===== src/rtl/pc_sequencer_if.sv =====
// Bundle of all program-counter sequencer control and status signals.
// Latency: none (wires only).
// Backpressure: none here; the sequencer's stall and enable inputs are scalar ports.
// master: the instruction pipeline driving control and reading status.
// slave : the pc_sequencer itself.
interface pc_sequencer_if #(
  parameter int DATABITWIDTH = 16,
  parameter int RASDEPTH     = 8
);
  logic                      PCEn;
  logic                      StallEn;
  logic                      BranchEn;
  logic                      BranchRelative;
  logic [DATABITWIDTH-1:0]   ComparisonValue;
  logic [DATABITWIDTH-1:0]   BranchDest;
  logic                      JumpEn;
  logic                      LinkEn;
  logic                      ReturnEn;
  logic [DATABITWIDTH-1:0]   JumpDest;
  logic                      FaultClear;
  logic [DATABITWIDTH-1:0]   InstructionAddrOut;
  logic [DATABITWIDTH-1:0]   JumpAndLinkAddrOut;
  logic [$clog2(RASDEPTH):0] StackDepthOut;
  logic                      StackEmpty;
  logic                      StackFull;
  logic [1:0]                FaultOut;

  modport master (
    output PCEn, StallEn, BranchEn, BranchRelative, ComparisonValue, BranchDest,
           JumpEn, LinkEn, ReturnEn, JumpDest, FaultClear,
    input  InstructionAddrOut, JumpAndLinkAddrOut, StackDepthOut,
           StackEmpty, StackFull, FaultOut
  );

  modport slave (
    input  PCEn, StallEn, BranchEn, BranchRelative, ComparisonValue, BranchDest,
           JumpEn, LinkEn, ReturnEn, JumpDest, FaultClear,
    output InstructionAddrOut, JumpAndLinkAddrOut, StackDepthOut,
           StackEmpty, StackFull, FaultOut
  );
endinterface


===== src/rtl/pc_sequencer.sv =====
// Program counter with branch/jump/call/return and a circular return-address stack.
// Latency: next PC registered one edge after an advance; JumpAndLinkAddrOut is combinational.
// Backpressure: StallEn or clk_en low holds PC, stack and depth; sync_rst overrides everything.
// Ports: clk, clk_en, sync_rst scalar; bus (slave) carries control inputs and PC/stack/fault status.
module pc_sequencer #(
  parameter int                    DATABITWIDTH = 16,
  parameter int                    RASDEPTH     = 8,
  parameter logic [DATABITWIDTH-1:0] RESETVECTOR  = '0
) (
  input  logic           clk,
  input  logic           clk_en,
  input  logic           sync_rst,
  pc_sequencer_if.slave  bus
);
  localparam int                 AW         = $clog2(RASDEPTH);
  localparam logic [DATABITWIDTH-1:0] ONE   = {{(DATABITWIDTH-1){1'b0}}, 1'b1};
  localparam logic [AW:0]        FULL_DEPTH = (AW+1)'(RASDEPTH);

  logic [DATABITWIDTH-1:0] pc;
  logic [DATABITWIDTH-1:0] ras [RASDEPTH];
  logic [AW-1:0]           top;
  logic [AW:0]             depth;
  logic [1:0]              fault;

  logic [DATABITWIDTH-1:0] pc_inc, br_tgt, next_pc;
  logic [AW-1:0]           top_inc, top_dec;
  logic                    advance, taken, empty, full, do_pop, do_push;
  logic [1:0]              fault_set, fault_nxt;

  always_comb begin
    advance = bus.PCEn & ~bus.StallEn & clk_en;
    pc_inc  = pc + ONE;
    br_tgt  = bus.BranchRelative ? (pc + bus.BranchDest) : bus.BranchDest;
    taken   = bus.BranchEn & (bus.ComparisonValue == '0);
    empty   = (depth == '0);
    full    = (depth == FULL_DEPTH);
    top_inc = top + AW'(1);
    top_dec = top - AW'(1);
    // Return wins over everything, so a concurrent jump/link is dropped.
    do_pop  = advance & bus.ReturnEn;
    do_push = advance & ~bus.ReturnEn & bus.JumpEn & bus.LinkEn;

    next_pc = pc_inc;
    if (do_pop)
      next_pc = empty ? RESETVECTOR : ras[top];
    else if (bus.JumpEn)
      next_pc = bus.JumpDest;
    else if (taken)
      next_pc = br_tgt;

    fault_set = {do_pop & empty, do_push & full};
    // A fault raised in the clearing cycle survives the clear.
    fault_nxt = ((clk_en & bus.FaultClear) ? 2'b00 : fault) | fault_set;
  end

  always_ff @(posedge clk) begin
    if (sync_rst) begin
      pc    <= RESETVECTOR;
      top   <= '0;
      depth <= '0;
      fault <= '0;
    end else begin
      fault <= fault_nxt;
      if (advance)
        pc <= next_pc;
      // When full, top+1 is the oldest slot, so pushing overwrites it.
      if (do_push) begin
        top <= top_inc;
        if (!full)
          depth <= depth + (AW+1)'(1);
      end else if (do_pop && !empty) begin
        top   <= top_dec;
        depth <= depth - (AW+1)'(1);
      end
    end
  end

  // Entry storage carries no reset; only pointer and depth define validity.
  always_ff @(posedge clk) begin
    if (!sync_rst && do_push)
      ras[top_inc] <= pc_inc;
  end

  assign bus.InstructionAddrOut = pc;
  assign bus.JumpAndLinkAddrOut = pc_inc;
  assign bus.StackDepthOut      = depth;
  assign bus.StackEmpty         = empty;
  assign bus.StackFull          = full;
  assign bus.FaultOut           = fault;
endmodule

===== src/flat_wrapper.sv =====
// flat-port wrapper written by rule: the top's interface ports become plain ports
module pc_sequencer_flat 
#(
  parameter int                    DATABITWIDTH = 16,
  parameter int                    RASDEPTH     = 8,
  parameter logic [DATABITWIDTH-1:0] RESETVECTOR  = '0
)
  (clk, clk_en, sync_rst, bus_PCEn, bus_StallEn, bus_BranchEn, bus_BranchRelative, bus_ComparisonValue, bus_BranchDest, bus_JumpEn, bus_LinkEn, bus_ReturnEn, bus_JumpDest, bus_FaultClear, bus_InstructionAddrOut, bus_JumpAndLinkAddrOut, bus_StackDepthOut, bus_StackEmpty, bus_StackFull, bus_FaultOut);
  pc_sequencer_if #(.DATABITWIDTH(DATABITWIDTH), .RASDEPTH(RASDEPTH)) bus_i ();
  input  logic clk;
  input  logic clk_en;
  input  logic sync_rst;
  input wire logic [$bits(bus_i.PCEn)-1:0] bus_PCEn;
  input wire logic [$bits(bus_i.StallEn)-1:0] bus_StallEn;
  input wire logic [$bits(bus_i.BranchEn)-1:0] bus_BranchEn;
  input wire logic [$bits(bus_i.BranchRelative)-1:0] bus_BranchRelative;
  input wire logic [$bits(bus_i.ComparisonValue)-1:0] bus_ComparisonValue;
  input wire logic [$bits(bus_i.BranchDest)-1:0] bus_BranchDest;
  input wire logic [$bits(bus_i.JumpEn)-1:0] bus_JumpEn;
  input wire logic [$bits(bus_i.LinkEn)-1:0] bus_LinkEn;
  input wire logic [$bits(bus_i.ReturnEn)-1:0] bus_ReturnEn;
  input wire logic [$bits(bus_i.JumpDest)-1:0] bus_JumpDest;
  input wire logic [$bits(bus_i.FaultClear)-1:0] bus_FaultClear;
  output wire logic [$bits(bus_i.InstructionAddrOut)-1:0] bus_InstructionAddrOut;
  output wire logic [$bits(bus_i.JumpAndLinkAddrOut)-1:0] bus_JumpAndLinkAddrOut;
  output wire logic [$bits(bus_i.StackDepthOut)-1:0] bus_StackDepthOut;
  output wire logic [$bits(bus_i.StackEmpty)-1:0] bus_StackEmpty;
  output wire logic [$bits(bus_i.StackFull)-1:0] bus_StackFull;
  output wire logic [$bits(bus_i.FaultOut)-1:0] bus_FaultOut;
  assign bus_i.PCEn = bus_PCEn;
  assign bus_i.StallEn = bus_StallEn;
  assign bus_i.BranchEn = bus_BranchEn;
  assign bus_i.BranchRelative = bus_BranchRelative;
  assign bus_i.ComparisonValue = bus_ComparisonValue;
  assign bus_i.BranchDest = bus_BranchDest;
  assign bus_i.JumpEn = bus_JumpEn;
  assign bus_i.LinkEn = bus_LinkEn;
  assign bus_i.ReturnEn = bus_ReturnEn;
  assign bus_i.JumpDest = bus_JumpDest;
  assign bus_i.FaultClear = bus_FaultClear;
  assign bus_InstructionAddrOut = bus_i.InstructionAddrOut;
  assign bus_JumpAndLinkAddrOut = bus_i.JumpAndLinkAddrOut;
  assign bus_StackDepthOut = bus_i.StackDepthOut;
  assign bus_StackEmpty = bus_i.StackEmpty;
  assign bus_StackFull = bus_i.StackFull;
  assign bus_FaultOut = bus_i.FaultOut;
  pc_sequencer #(.DATABITWIDTH(DATABITWIDTH), .RASDEPTH(RASDEPTH), .RESETVECTOR(RESETVECTOR)) u_core (.clk(clk), .clk_en(clk_en), .sync_rst(sync_rst), .bus(bus_i));
endmodule

===== config.mk =====
export PLATFORM = ihp-sg13g2
export DESIGN_NAME = pc_sequencer_flat
export DESIGN_NICKNAME = d
export VERILOG_FILES = /design/src/rtl/pc_sequencer_if.sv /design/src/rtl/pc_sequencer.sv /design/src/flat_wrapper.sv
export SDC_FILE = /design/constraint.sdc
export NUM_CORES = 1
export LEC_CHECK = 0
export BUFFER_PORTS_ARGS = -buffer_cell sg13g2_buf_2
export CAP_MARGIN = 20
export CORE_ASPECT_RATIO = 1.1
export CORE_MARGIN = 20
export CORE_UTILIZATION = 35
export DETAILED_ROUTE_END_ITERATION = 16
export HOLD_SLACK_MARGIN = 0.1
export PLACE_DENSITY = 0.56
export SLEW_MARGIN = 20
export SYNTH_ARGS = -nofsm -noshare
export SYNTH_HDL_FRONTEND = slang
export SYNTH_SLANG_ARGS = --single-unit

===== constraint.sdc =====
create_clock -name clk -period 1.7 [get_ports clk]
set_input_delay 0.085 -clock clk [delete_from_list [all_inputs] [get_ports clk]]
set_output_delay 0.085 -clock clk [all_outputs]
set_load 0.02 [all_outputs]

### Word level (Yosys, flattened, before mapping)

Memories as Yosys holds them, arrays and structs flattened. A register that Yosys moved wholly into a read port is not among the register bits.
Cells that the tools add are included.

| storage, ports and cells | value |
|---|---|
| memories kept | 1 |
| output and inout bits | 40 |
| bits in writable memories | 128 |
| logic and storage cells | 49 |
| register bits after elaboration | 25 |
| bits of input ports | 59 |

Memories:

| memory | words | width | rd ports | clocked after Yosys merged registers in | wr ports | RTL line | RTL |
|---|---|---|---|---|---|---|---|
| u_core.ras | 8 | 16 | 1 | 1 | 1 | pc_sequencer.sv:20 | `logic [DATABITWIDTH-1:0] ras [RASDEPTH];` |

| cells by class | value |
|---|---|
| reductions and logical operators | 8 |
| eq/ne operators | 2 |
| bitwise logic cells | 13 |
| mux-type cells | 15 |
| $add $sub $neg | 6 |

Operator list:

| cell | count |
|---|---|
| $mux W16 | 5 |
| $add A16 B1 Y16 const B | 1 |
| $add A16 B16 Y16 | 1 |
| $logic_not A16 Y1 | 1 |
| $mux W3 | 4 |
| $mux W4 | 3 |
| $and A1 B1 Y1 | 10 |
| $add A4 B1 Y4 const B | 1 |
| $eq A4 B4 Y1 const B | 1 |
| $logic_not A4 Y1 | 1 |
| $sub A4 B1 Y4 const B | 1 |
| $add A3 B1 Y3 const B | 1 |
| $sub A3 B1 Y3 const B | 1 |
| $logic_and A1 B1 Y1 | 2 |
| $logic_not A1 Y1 | 2 |
| $mux W1 | 2 |
| $mux W2 | 1 |
| $ne A2 B2 Y1 const B | 1 |
| $not A1 Y1 | 2 |
| $or A2 B2 Y2 | 1 |
| $reduce_and A2 Y1 | 1 |
| $reduce_bool A2 Y1 | 1 |

### Depth between registers and ports, before layout

Gate-level depths: netlist (run 1).

| logic depth | value |
|---|---|
| word-level depth | 9 |
| gate-level depth with buffers | 14 |
| depth with buffers taken out | 10 |

### Least setup slack after synthesis (run 1)

No wires, ideal clock.

| path | value |
|---|---|
| kind | register to register |
| start | reg u_core.pc[3] (netlist: u_core.bus.InstructionAddrOut[3]) |
| end | reg u_core.pc[12] (netlist: u_core.bus.InstructionAddrOut[12]) |
| arrival | 1.711 ns |
| setup time | 0.138 ns |
| path buffers | 4 |
| required time | 1.562 ns |
| stages on the path, launching flop included | 15 |
| clock period less this slack | 1.849 ns |
| setup slack | -0.149 ns |
| path through | dfrbpq_1 -> buf_8 -> and4_1 -> and3_1 -> buf_2 -> and4_1 -> buf_2 -> nand4_1 -> xnor2_1 -> buf_4 -> inv_2 -> nor2_1 -> nor4_2 -> o21ai_1 -> a221oi_1 |

| on the way | value |
|---|---|
| elaborated cells between the ends (all ways) | 6 |
| classes of those cells | add/sub: 2; mux: 4 |

RTL lines:

| element | RTL line | RTL |
|---|---|---|
| start, declared | pc_sequencer.sv:19 | `logic [DATABITWIDTH-1:0] pc;` |
| start signal, assigned | pc_sequencer.sv:65 | `pc <= next_pc;` |
| $add A16 B1 Y16 | pc_sequencer.sv:32 | `pc_inc = pc + ONE;` |
| net bus_JumpAndLinkAddrOut[12] | flat_wrapper.sv:25 | `output wire logic [$bits(bus_i.JumpAndLinkAddrOut)-1:0] bus_JumpAndLinkAddrOut;` |
| $mux W16 | pc_sequencer.sv:48 | `else if (taken)` |
| $mux W16 | pc_sequencer.sv:46 | `else if (bus.JumpEn)` |
| $mux W16 | pc_sequencer.sv:44 | `if (do_pop)` |

The timed path passes the listed nets, and every way through them passes these cells.
A chain may end at the register's enable or synchronous reset.

### Final worst setup path (run 1)

| path | value |
|---|---|
| start | reg u_core.pc[3] (netlist: u_core.bus.InstructionAddrOut[3]) |
| end | out bus_JumpAndLinkAddrOut[13] |

| on the way | value |
|---|---|
| word-level cells in the longest chain between the ends | 1 |

Ends and longest elaborated chain:

| element | RTL line |
|---|---|
| $add A16 B1 Y16 | pc_sequencer.sv:32 |
| end, declared | flat_wrapper.sv:25 |

Every way passes these cells.

==> impl_metrics.tcl, run 1 <==
set metrics [dict create \
    antenna_found_initial 0 \
    worstPathCellList "buf_8 > and4_1 > and3_2 > nand3_1 > nor3_2 > buf_2 > xnor2_1 > buf_2 > inv_2 > buf_8" \
    drive_above_1_share 0.160 \
    violations "max-fanout violations, negative setup slack" \
    drv_fanout 1 \
    routedWlPerCell_microns 25.9 \
    die_width_microns 246 \
    grt_pass1_vias 8213 \
    core-area_sq_mm 0.0458 \
    r2r_slack_ps -60 \
    critPathLaunchType "flip-flop" \
    sw_frac_of_total 0.164 \
    ys_ff_latch 156 \
    cpPeakStageDelay_ps 200 \
    final_common_cell "nand2_1" \
    startpoint "u_core.bus.InstructionAddrOut[3]" \
    final_cell_mix "nand2_1, o21ai_1, tiehi" \
    max_cap_violations 0 \
    criticalPathCategory "reg2out" \
    htree_levels 5 \
    tap_cells 0 \
    vias 7966 \
    diodes 0 \
    die_h_microns 267 \
    die_area_sq_mm 0.0656 \
    synthToLayoutAreaGrowth_pct 28.2 \
    p_leak_nw 1670 \
    worstPathArrival_ps 1710 \
    clkPwrFrac 0.423 \
    drtAntennaViolNets 0 \
    cp_max_fo 3 \
    num_rows 59 \
    yosys_warnings 1 \
    crit_path_end_kind "output port" \
    root_buffer "buf_8" \
    max_freq_ghz 0.557 \
    final_hold_viol_count 0 \
    place_area_sq_mm 0.0186 \
    drt-pass1-iter-count 4 \
    critPathBufInv 5 \
    drv_slew 0 \
    cp.required_ps 1620 \
    finalCritPeriodShare 1.06 \
    r2r_start "u_core.bus.InstructionAddrOut[3]" \
    grt_max_degree 17 \
    cts_tree "done" \
    slowest_stage "dfrbpq_2" \
    metal4_usage 0 \
    gr-total-overflow 0 \
    drt-initial-drc-count 389 \
    finalSetupViolCount 10 \
    worst_pin_slew_ps 332 \
    grt_busiest_layer "Metal2" \
    p_switching_mw 1.57 \
    post-route-util 0.457 \
    initial_core_util 0.356 \
    clock-sinks 156 \
    fin_area_sq_mm 0.0209 \
    via_per_inst 5.72 \
    clkLatencyLatePin_ps 370 \
    grt_pass1_wl_mm 55.9 \
    hold_start "bus_BranchDest[13]" \
    p_per_area_mw_per_mm2 459 \
    io_pins 99 \
    yosysUniqueCellTypes 40 \
    clockBufferDepth 3 \
    nNetsFinal 1448 \
    dp_cells 1294 \
    layoutNonFillerInstCount 1392 \
    postLayoutSetupSlackWorst_ps -96.9 \
    seq_area_frac_synth 0.468 \
    fin_crit_ps 1800 \
    slew-limit-headroom 0.868 \
    avgSynthCellArea_sq_um 16.5 \
    port_buffers 98 \
    clock_skew_ps 7.56 \
    combPwrFrac 0.053 \
    tns_ps -505 \
    use_metal2 0.189 \
    status "finished, violations left" \
    cts_made_buffers 49 \
    hpwl_mm 28.1 \
    rsz0062_at_grt "true" \
    worstHoldPathType "in2reg" \
    clkTransAtPathRegs_ps 30 \
    synth_area_sq_mm 0.0163 \
    routabilityCongestion 0.576 \
    power_frac_seq 0.524 \
    drc_errors 0 \
    synth_cells 987 \
    path_delay_family "simple AND/OR/NAND/NOR gates" \
    wl_mm 36.0 \
    vdd_ir_drop_max_v 0.0122 \
    p_int_mw 8.03 \
    use_metal3 0.110 \
    grt_usage 0.0729 \
    pre_cts_ws_ps -60.0 \
]
==> power groups by stage <==
stage               registers (mW)  logic (mW)  clock network (mW)
floorplan                     5.08       0.298                   0
global placement              5.07       0.439                   0
detailed placement            5.07       0.440                   0
CTS                           5.03       0.489                4.11
global route                  5.03       0.558                4.28
finish                        5.03       0.506                4.06
==> metrics by stage <==
stage	power [mW]	hold slack, ps
after global placement	5.51	270
after floorplan	5.37	262
final	9.60	132
after CTS	9.64	102
after detailed placement	5.52	276
after global routing	9.87	101
==> routing by layer <==
| layer | wire [microns] | up-vias |
|---|---|---|
| Metal2 | 20100 | 3617 |
| Metal1 | - | 4220 |
| Metal4 | 926 | 0 |
| Metal3 | 15000 | 129 |
| Metal5 | 0 | - |
==> cells in the mapped netlist (all sizes together) <==
cell type	number	area (sq um)
inv	35	192
dlygate4sd2	1	14.5
a21o	10	131
and3	10	127
a221oi	15	218
and2	8	74.4
mux2	20	363
nor3	15	136
nand2	183	1330
a21oi	35	323
nand3b	1	12.7
nor2	51	370
nand3	21	191
xor2	12	174
buf	100	992
or4	2	29.0
tiehi	1	7.26
nor2b	20	181
nor4	10	131
xnor2	26	377
or3	3	39.9
or2	7	63.5
nand4	10	109
and4	2	29.0
dfrbpq	156	7640
a22oi	15	163
o21ai	172	1560
mux4	32	1220
nand2b	14	127
==> timing repair <==
item | CTS | global route
setup buffers | 26 | 11
hold endpoints to repair | 25 | 1
gates resized for setup | 24 | 23
pin swaps | 15 | 30
hold buffers | 20 | 1
setup endpoints to repair | 23 | 69
==> kinds of logic after synthesis <==
group / Yosys count / share of synthesized area
xor+xnor: 38 / 0.0338
mux: 52 / 0.0969
compound gates: 247 / 0.147
flops: 156 / 0.468
buf+inv: 136 / 0.0734
other cells: 1 / 0.000444
simple gates: 357 / 0.181
==> sequential cells by signal (all words and copies together) (netlist names), named ones only <==
name,count
u_core.ras,128
u_core.top,3
u_core.bus.FaultOut,2
u_core.bus.InstructionAddrOut,16
u_core.bus.StackDepthOut,4
==> final timing paths <==
kind	to	depth (start not counted)
worst max-delay path	bus_JumpAndLinkAddrOut[13]	10
worst min-delay path	u_core.bus.InstructionAddrOut[13]	5
worst max register to register	u_core.bus.InstructionAddrOut[7]	12
worst min register to register	u_core.ras[6][1]	2
==> cell type report <==
| type | instances | area (sq um) |
|---|---|---|
| Clock inverter | 4 | 21.8 |
| Tie cell | 156 | 1130 |
| Multi-Input combinational cell | 694 | 7530 |
| Fill cell | 2773 | 24900 |
| Sequential cell | 156 | 7650 |
| Inverter | 35 | 205 |
| Timing Repair Buffer | 297 | 2880 |
| Clock buffer | 50 | 1510 |
==> worst min-delay path, delay by kind of cell <==
family	cells	cell delay (ps)
AO/OA/AOI/OAI	1	30
buffers and inverters	1	100
AND/OR/NAND/NOR	3	260
(Power assumes the default switching activity.)
==> run 2: changes to the inputs <==
--- a/config.mk
+++ b/config.mk
@@ -11,8 +11,10 @@
 export CORE_MARGIN = 20
 export CORE_UTILIZATION = 35
 export DETAILED_ROUTE_END_ITERATION = 16
+export GPL_ROUTABILITY_DRIVEN = 0
 export HOLD_SLACK_MARGIN = 0.1
 export PLACE_DENSITY = 0.56
+export RECOVER_POWER = 100
 export SLEW_MARGIN = 20
 export SYNTH_ARGS = -nofsm -noshare
 export SYNTH_HDL_FRONTEND = slang
==> impl_metrics.tcl, run 2 (synthesis gave the netlist of run 1 again) <==
set metrics [dict create \
    status "finished, violations left" \
    violations "max-fanout violations, negative setup slack" \
    wl_mm 35.9 \
    tap_cells 0 \
    drtAntennaViolNets 0 \
    cts_made_buffers 49 \
    vdd_ir_drop_max_v 0.0115 \
    initial_core_util 0.356 \
    drt-pass1-iter-count 4 \
    drt-initial-drc-count 417 \
    worstPathArrival_ps 1720 \
    criticalPathCategory "reg2out" \
    nNetsFinal 1448 \
    wl_metal4_microns 952 \
    wl_metal2_mm 20.0 \
    postLayoutSetupSlackWorst_ps -102 \
    worstHoldPathType "in2reg" \
    diodes 0 \
    max_cap_violations 0 \
    fin_crit_ps 1800 \
    die_width_microns 246 \
    port_buffers 98 \
    p_leak_nw 1670 \
    grt_pass1_wl_mm 55.9 \
    finalCritPeriodShare 1.06 \
    crit_path_end_kind "output port" \
    power_frac_seq 0.524 \
    rsz0062_at_grt "true" \
    drv_fanout 1 \
    slew-limit-headroom 0.867 \
    post-route-util 0.454 \
    grt_pass1_vias 8213 \
    htree_levels 5 \
    cp.required_ps 1620 \
    clock_skew_ps 6.72 \
    pre_cts_ws_ps -60.0 \
    antenna_found_initial 0 \
    via_per_inst 5.74 \
    grt_usage 0.0729 \
    clockBufferDepth 3 \
    r2r_start "u_core.bus.InstructionAddrOut[3]" \
    drv_slew 0 \
    clkTransAtPathRegs_ps 30 \
    die_h_microns 267 \
    final_common_cell "nand2_1" \
    finalPower_mw 9.60 \
    fin_area_sq_mm 0.0208 \
    critPathLaunchType "flip-flop" \
    gr-total-overflow 0 \
    num_rows 59 \
    largest-register "u_core.ras" \
    root_buffer "buf_8" \
    cp_max_fo 3 \
    place_area_sq_mm 0.0186 \
    p_switching_mw 1.57 \
    hpwl_mm 28.1 \
    worst_pin_slew_ps 334 \
    combPwrFrac 0.052 \
    io_pins 99 \
    clkPwrFrac 0.424 \
    synthToLayoutAreaGrowth_pct 27.3 \
    clock-sinks 156 \
    sw_frac_of_total 0.164 \
    final.fill_count 2794 \
    p_per_area_mw_per_mm2 462 \
    finalSetupViolCount 11 \
    final_hold_viol_count 0 \
    grt_max_degree 17 \
    drive_above_1_share 0.127 \
    whs_ps 126 \
    hold_start "bus_BranchDest[13]" \
    vias 7989 \
    cts_tree "done" \
    wl_metal3_mm 15.0 \
    die_area_sq_mm 0.0656 \
    routedWlPerCell_microns 25.8 \
    largest_reg_flops 128 \
    drc_errors 0 \
    p_int_mw 8.03 \
    max_freq_ghz 0.555 \
    startpoint "u_core.bus.InstructionAddrOut[3]" \
    clkLatencyLatePin_ps 370 \
    core-area_sq_mm 0.0458 \
    final_cell_mix "nand2_1, buf_1, o21ai_1" \
]
[run 2: layout make-up]
class / count / area [sq um] / share of cell area
inverter: 35 / 205 / 0.00986
sequential: 156 / 7650 / 0.368
clock buffer: 50 / 1510 / 0.0727
clock inverter: 4 / 21.8 / 0.00105
timing repair buffer: 297 / 2740 / 0.132
multi-input combinational: 694 / 7530 / 0.362
tie: 156 / 1130 / 0.0545
[run 2: power groups by stage]
stage	registers (mW)	clock network [mW]	logic, mW
6_report	5.03	4.07	0.497
3_3_place_gp	5.07	0	0.439
3_5_place_dp	5.07	0	0.440
5_1_grt	5.03	4.28	0.550
4_1_cts	5.03	4.11	0.489
2_1_floorplan	5.08	0	0.298
[run 2: what timing repair did]
item | CTS | global route
setup buffers | 26 | 11
pin swaps | 15 | 30
hold buffers | 20 | 1
endpoints found under the setup margin | 23 | 69
resized for setup | 24 | 23
gates cloned | 0 | 0
hold endpoints to repair | 25 | 1
[run 2: final timing paths]
| check | slack (ps) | cells past startpoint | end |
|---|---|---|---|
| worst max-delay path | -100 | 10 | bus_JumpAndLinkAddrOut[13] |
| worst min-delay path | 130 | 5 | u_core.bus.InstructionAddrOut[13] |
| worst max register to register | -70 | 12 | u_core.bus.InstructionAddrOut[7] |
| worst min register to register | 280 | 2 | u_core.ras[6][1] |
[run 2: worst max-delay path, cell delays in order (launching register included)]
cell and delay, ps:
dfrbpq_2 200, buf_8 80, and4_1 160, and3_2 170, nand3_1 130, nor3_2 130
buf_1 130, xnor2_1 120, buf_2 120, inv_2 40, buf_8 80
[run 2: per-stage QoR]
step	instances	setup TNS [ps]
detailed placement	1294	-111
CTS	1391	-773
global placement	1294	-132
floorplan	1142	-9.22
finish	1392	-624
global route	1392	-2660
[run 2: per-layer routing]
layer   part of all wire  global-route usage  vias up
Metal5                 0                   0        -
Metal4             0.027                   0        0
Metal3              0.42               0.110      137
Metal2              0.56               0.189     3636
Metal1                 -                   -     4216
==> run 3: changes to the inputs <==
--- a/config.mk
+++ b/config.mk
@@ -19,3 +19,4 @@
 export SYNTH_ARGS = -nofsm -noshare
 export SYNTH_HDL_FRONTEND = slang
 export SYNTH_SLANG_ARGS = --single-unit
+export TNS_END_PERCENT = 30
==> impl_metrics.tcl, run 3 (synthesis gave the netlist of run 1 again) <==
set metrics [dict create \
    root_buffer "buf_8" \
    fin_crit_ps 1790 \
    worstHoldPathType "in2reg" \
    slew-limit-headroom 0.867 \
    critPathLaunchType "flip-flop" \
    post-route-util 0.454 \
    drt-pass1-iter-count 5 \
    gr-total-overflow 0 \
    violations "max-fanout violations, negative setup slack" \
    clkTransAtPathRegs_ps 30 \
    drv_fanout 1 \
    max_freq_ghz 0.559 \
    path_delay_family "simple AND/OR/NAND/NOR gates" \
    crit_cells 10 \
    p_per_area_mw_per_mm2 461 \
    drive_above_1_share 0.125 \
    die_area_sq_mm 0.0656 \
    nNetsFinal 1451 \
    grt_usage 0.0729 \
    initial_core_util 0.356 \
    antenna_found_initial 0 \
    routedWlPerCell_microns 25.8 \
    critPathBufInv 4 \
    clockBufferDepth 3 \
    slowest_stage "dfrbpq_2" \
    finalSetupViolCount 10 \
    clkLatencyLatePin_ps 370 \
    criticalPathCategory "reg2out" \
    path_common_cell "buf_8" \
    cts_made_buffers 49 \
    cp.required_ps 1620 \
    tap_cells 0 \
    num_rows 59 \
    postLayoutSetupSlackWorst_ps -89.8 \
    via_per_inst 5.76 \
    cts_tree "done" \
    crit_path_end_kind "output port" \
    wl_mm 36.0 \
    fin_area_sq_mm 0.0208 \
    grt_max_degree 17 \
    clock-sinks 156 \
    place_area_sq_mm 0.0186 \
    worstPathArrival_ps 1700 \
    grt_pass1_vias 8205 \
    drv_slew 0 \
    register_area_sq_mm 0.00765 \
    final.fill_count 2800 \
    io_pins 99 \
    core-area_sq_mm 0.0458 \
    rsz0062_at_grt "true" \
    vias 8035 \
    wl_metal4_microns 908 \
    drc_errors 0 \
    largest_reg_flops 128 \
    r2r_cells 11 \
    htree_levels 5 \
    synthToLayoutAreaGrowth_pct 27.5 \
    drtAntennaViolNets 0 \
    vdd_ir_drop_max_v 0.0115 \
    drt-initial-drc-count 394 \
    hpwl_mm 28.1 \
    finalCritPeriodShare 1.05 \
    cp_max_fo 3 \
    max_cap_violations 0 \
    status "finished, violations left" \
    wl_metal2_mm 20.0 \
    hold_path_depth 5 \
    diodes 0 \
    wl_metal3_mm 15.0 \
    largest-register "u_core.ras" \
    grt_pass1_wl_mm 55.9 \
    multi_input_area_sq_mm 0.00751 \
    cpPeakStageDelay_ps 200 \
    die_h_microns 267 \
    clock_skew_ps 6.19 \
    port_buffers 98 \
    final_cell_mix "nand2_1, buf_1, o21ai_1" \
    worst_pin_slew_ps 334 \
    final_common_cell "nand2_1" \
    final_hold_viol_count 0 \
    die_width_microns 246 \
    routed.top_layer "Metal4" \
    worstPathCellList "buf_8 > and4_1 > and3_2 > nand3_1 > nor3_2 > and3_1 > xnor2_1 > buf_2 > inv_2 > buf_8" \
    p_leak_nw 1670 \
    pre_cts_ws_ps -60.0 \
]
-- run 3: power breakdown --
group / total, mW / switching (mW) / internal (mW)
Combinational: 0.501 / 0.292 / 0.209
Clock: 4.07 / 1.26 / 2.80
Sequential: 5.03 / 0.0171 / 5.02
-- run 3: repair_timing --
| item | in CTS | in global routing |
|---|---|---|
| pin swaps | 7 | 25 |
| hold buffers | 20 | 1 |
| setup buffers | 19 | 18 |
| setup endpoints to repair | 23 | 68 |
| endpoints found under the hold margin | 25 | 1 |
| gates resized for setup | 22 | 22 |
-- run 3: routing by layer --
metal,track usage,vias up
Metal1,-,4223
Metal2,0.190,3660
Metal3,0.110,152
Metal4,0,0
Metal5,0,-
-- run 3: final timing paths --
path | slack, ps | startpoint | endpoint
max | -90 | u_core.bus.InstructionAddrOut[3] | bus_JumpAndLinkAddrOut[15]
min | 130 | bus_BranchDest[13] | u_core.bus.InstructionAddrOut[13]
max reg2reg | -60 | u_core.bus.InstructionAddrOut[3] | u_core.bus.InstructionAddrOut[15]
min reg2reg | 280 | u_core.ras[6][1] | u_core.ras[6][1]
-- run 3: stage by stage --
| step | std cells | power [mW] | hold slack (ps) | setup TNS [ps] |
|---|---|---|---|---|
| after floorplan | 1142 | 5.37 | 262 | -9.22 |
| after global placement | 1294 | 5.51 | 270 | -132 |
| after detailed placement | 1294 | 5.52 | 276 | -111 |
| after CTS | 1386 | 9.63 | 102 | -798 |
| after global routing | 1395 | 9.87 | 101 | -2780 |
| final | 1395 | 9.60 | 126 | -511 |
-- run 3: final cells by class --
type                            instances  share of cell area
Clock inverter                          4             0.00105
Tie cell                              156              0.0544
Clock buffer                           50              0.0726
Multi-Input combinational cell        694               0.361
Timing Repair Buffer                  300               0.134
Sequential cell                       156               0.368
Inverter                               35             0.00985
-- run 3: worst reg2reg max path, delay by kind of cell (launching register included) --
family | cells | stage delay, ps
AND/OR/NAND/NOR | 6 | 880
flip-flops | 1 | 200
buffers and inverters | 2 | 150
XOR/XNOR | 1 | 80
AO/OA/AOI/OAI | 2 | 310
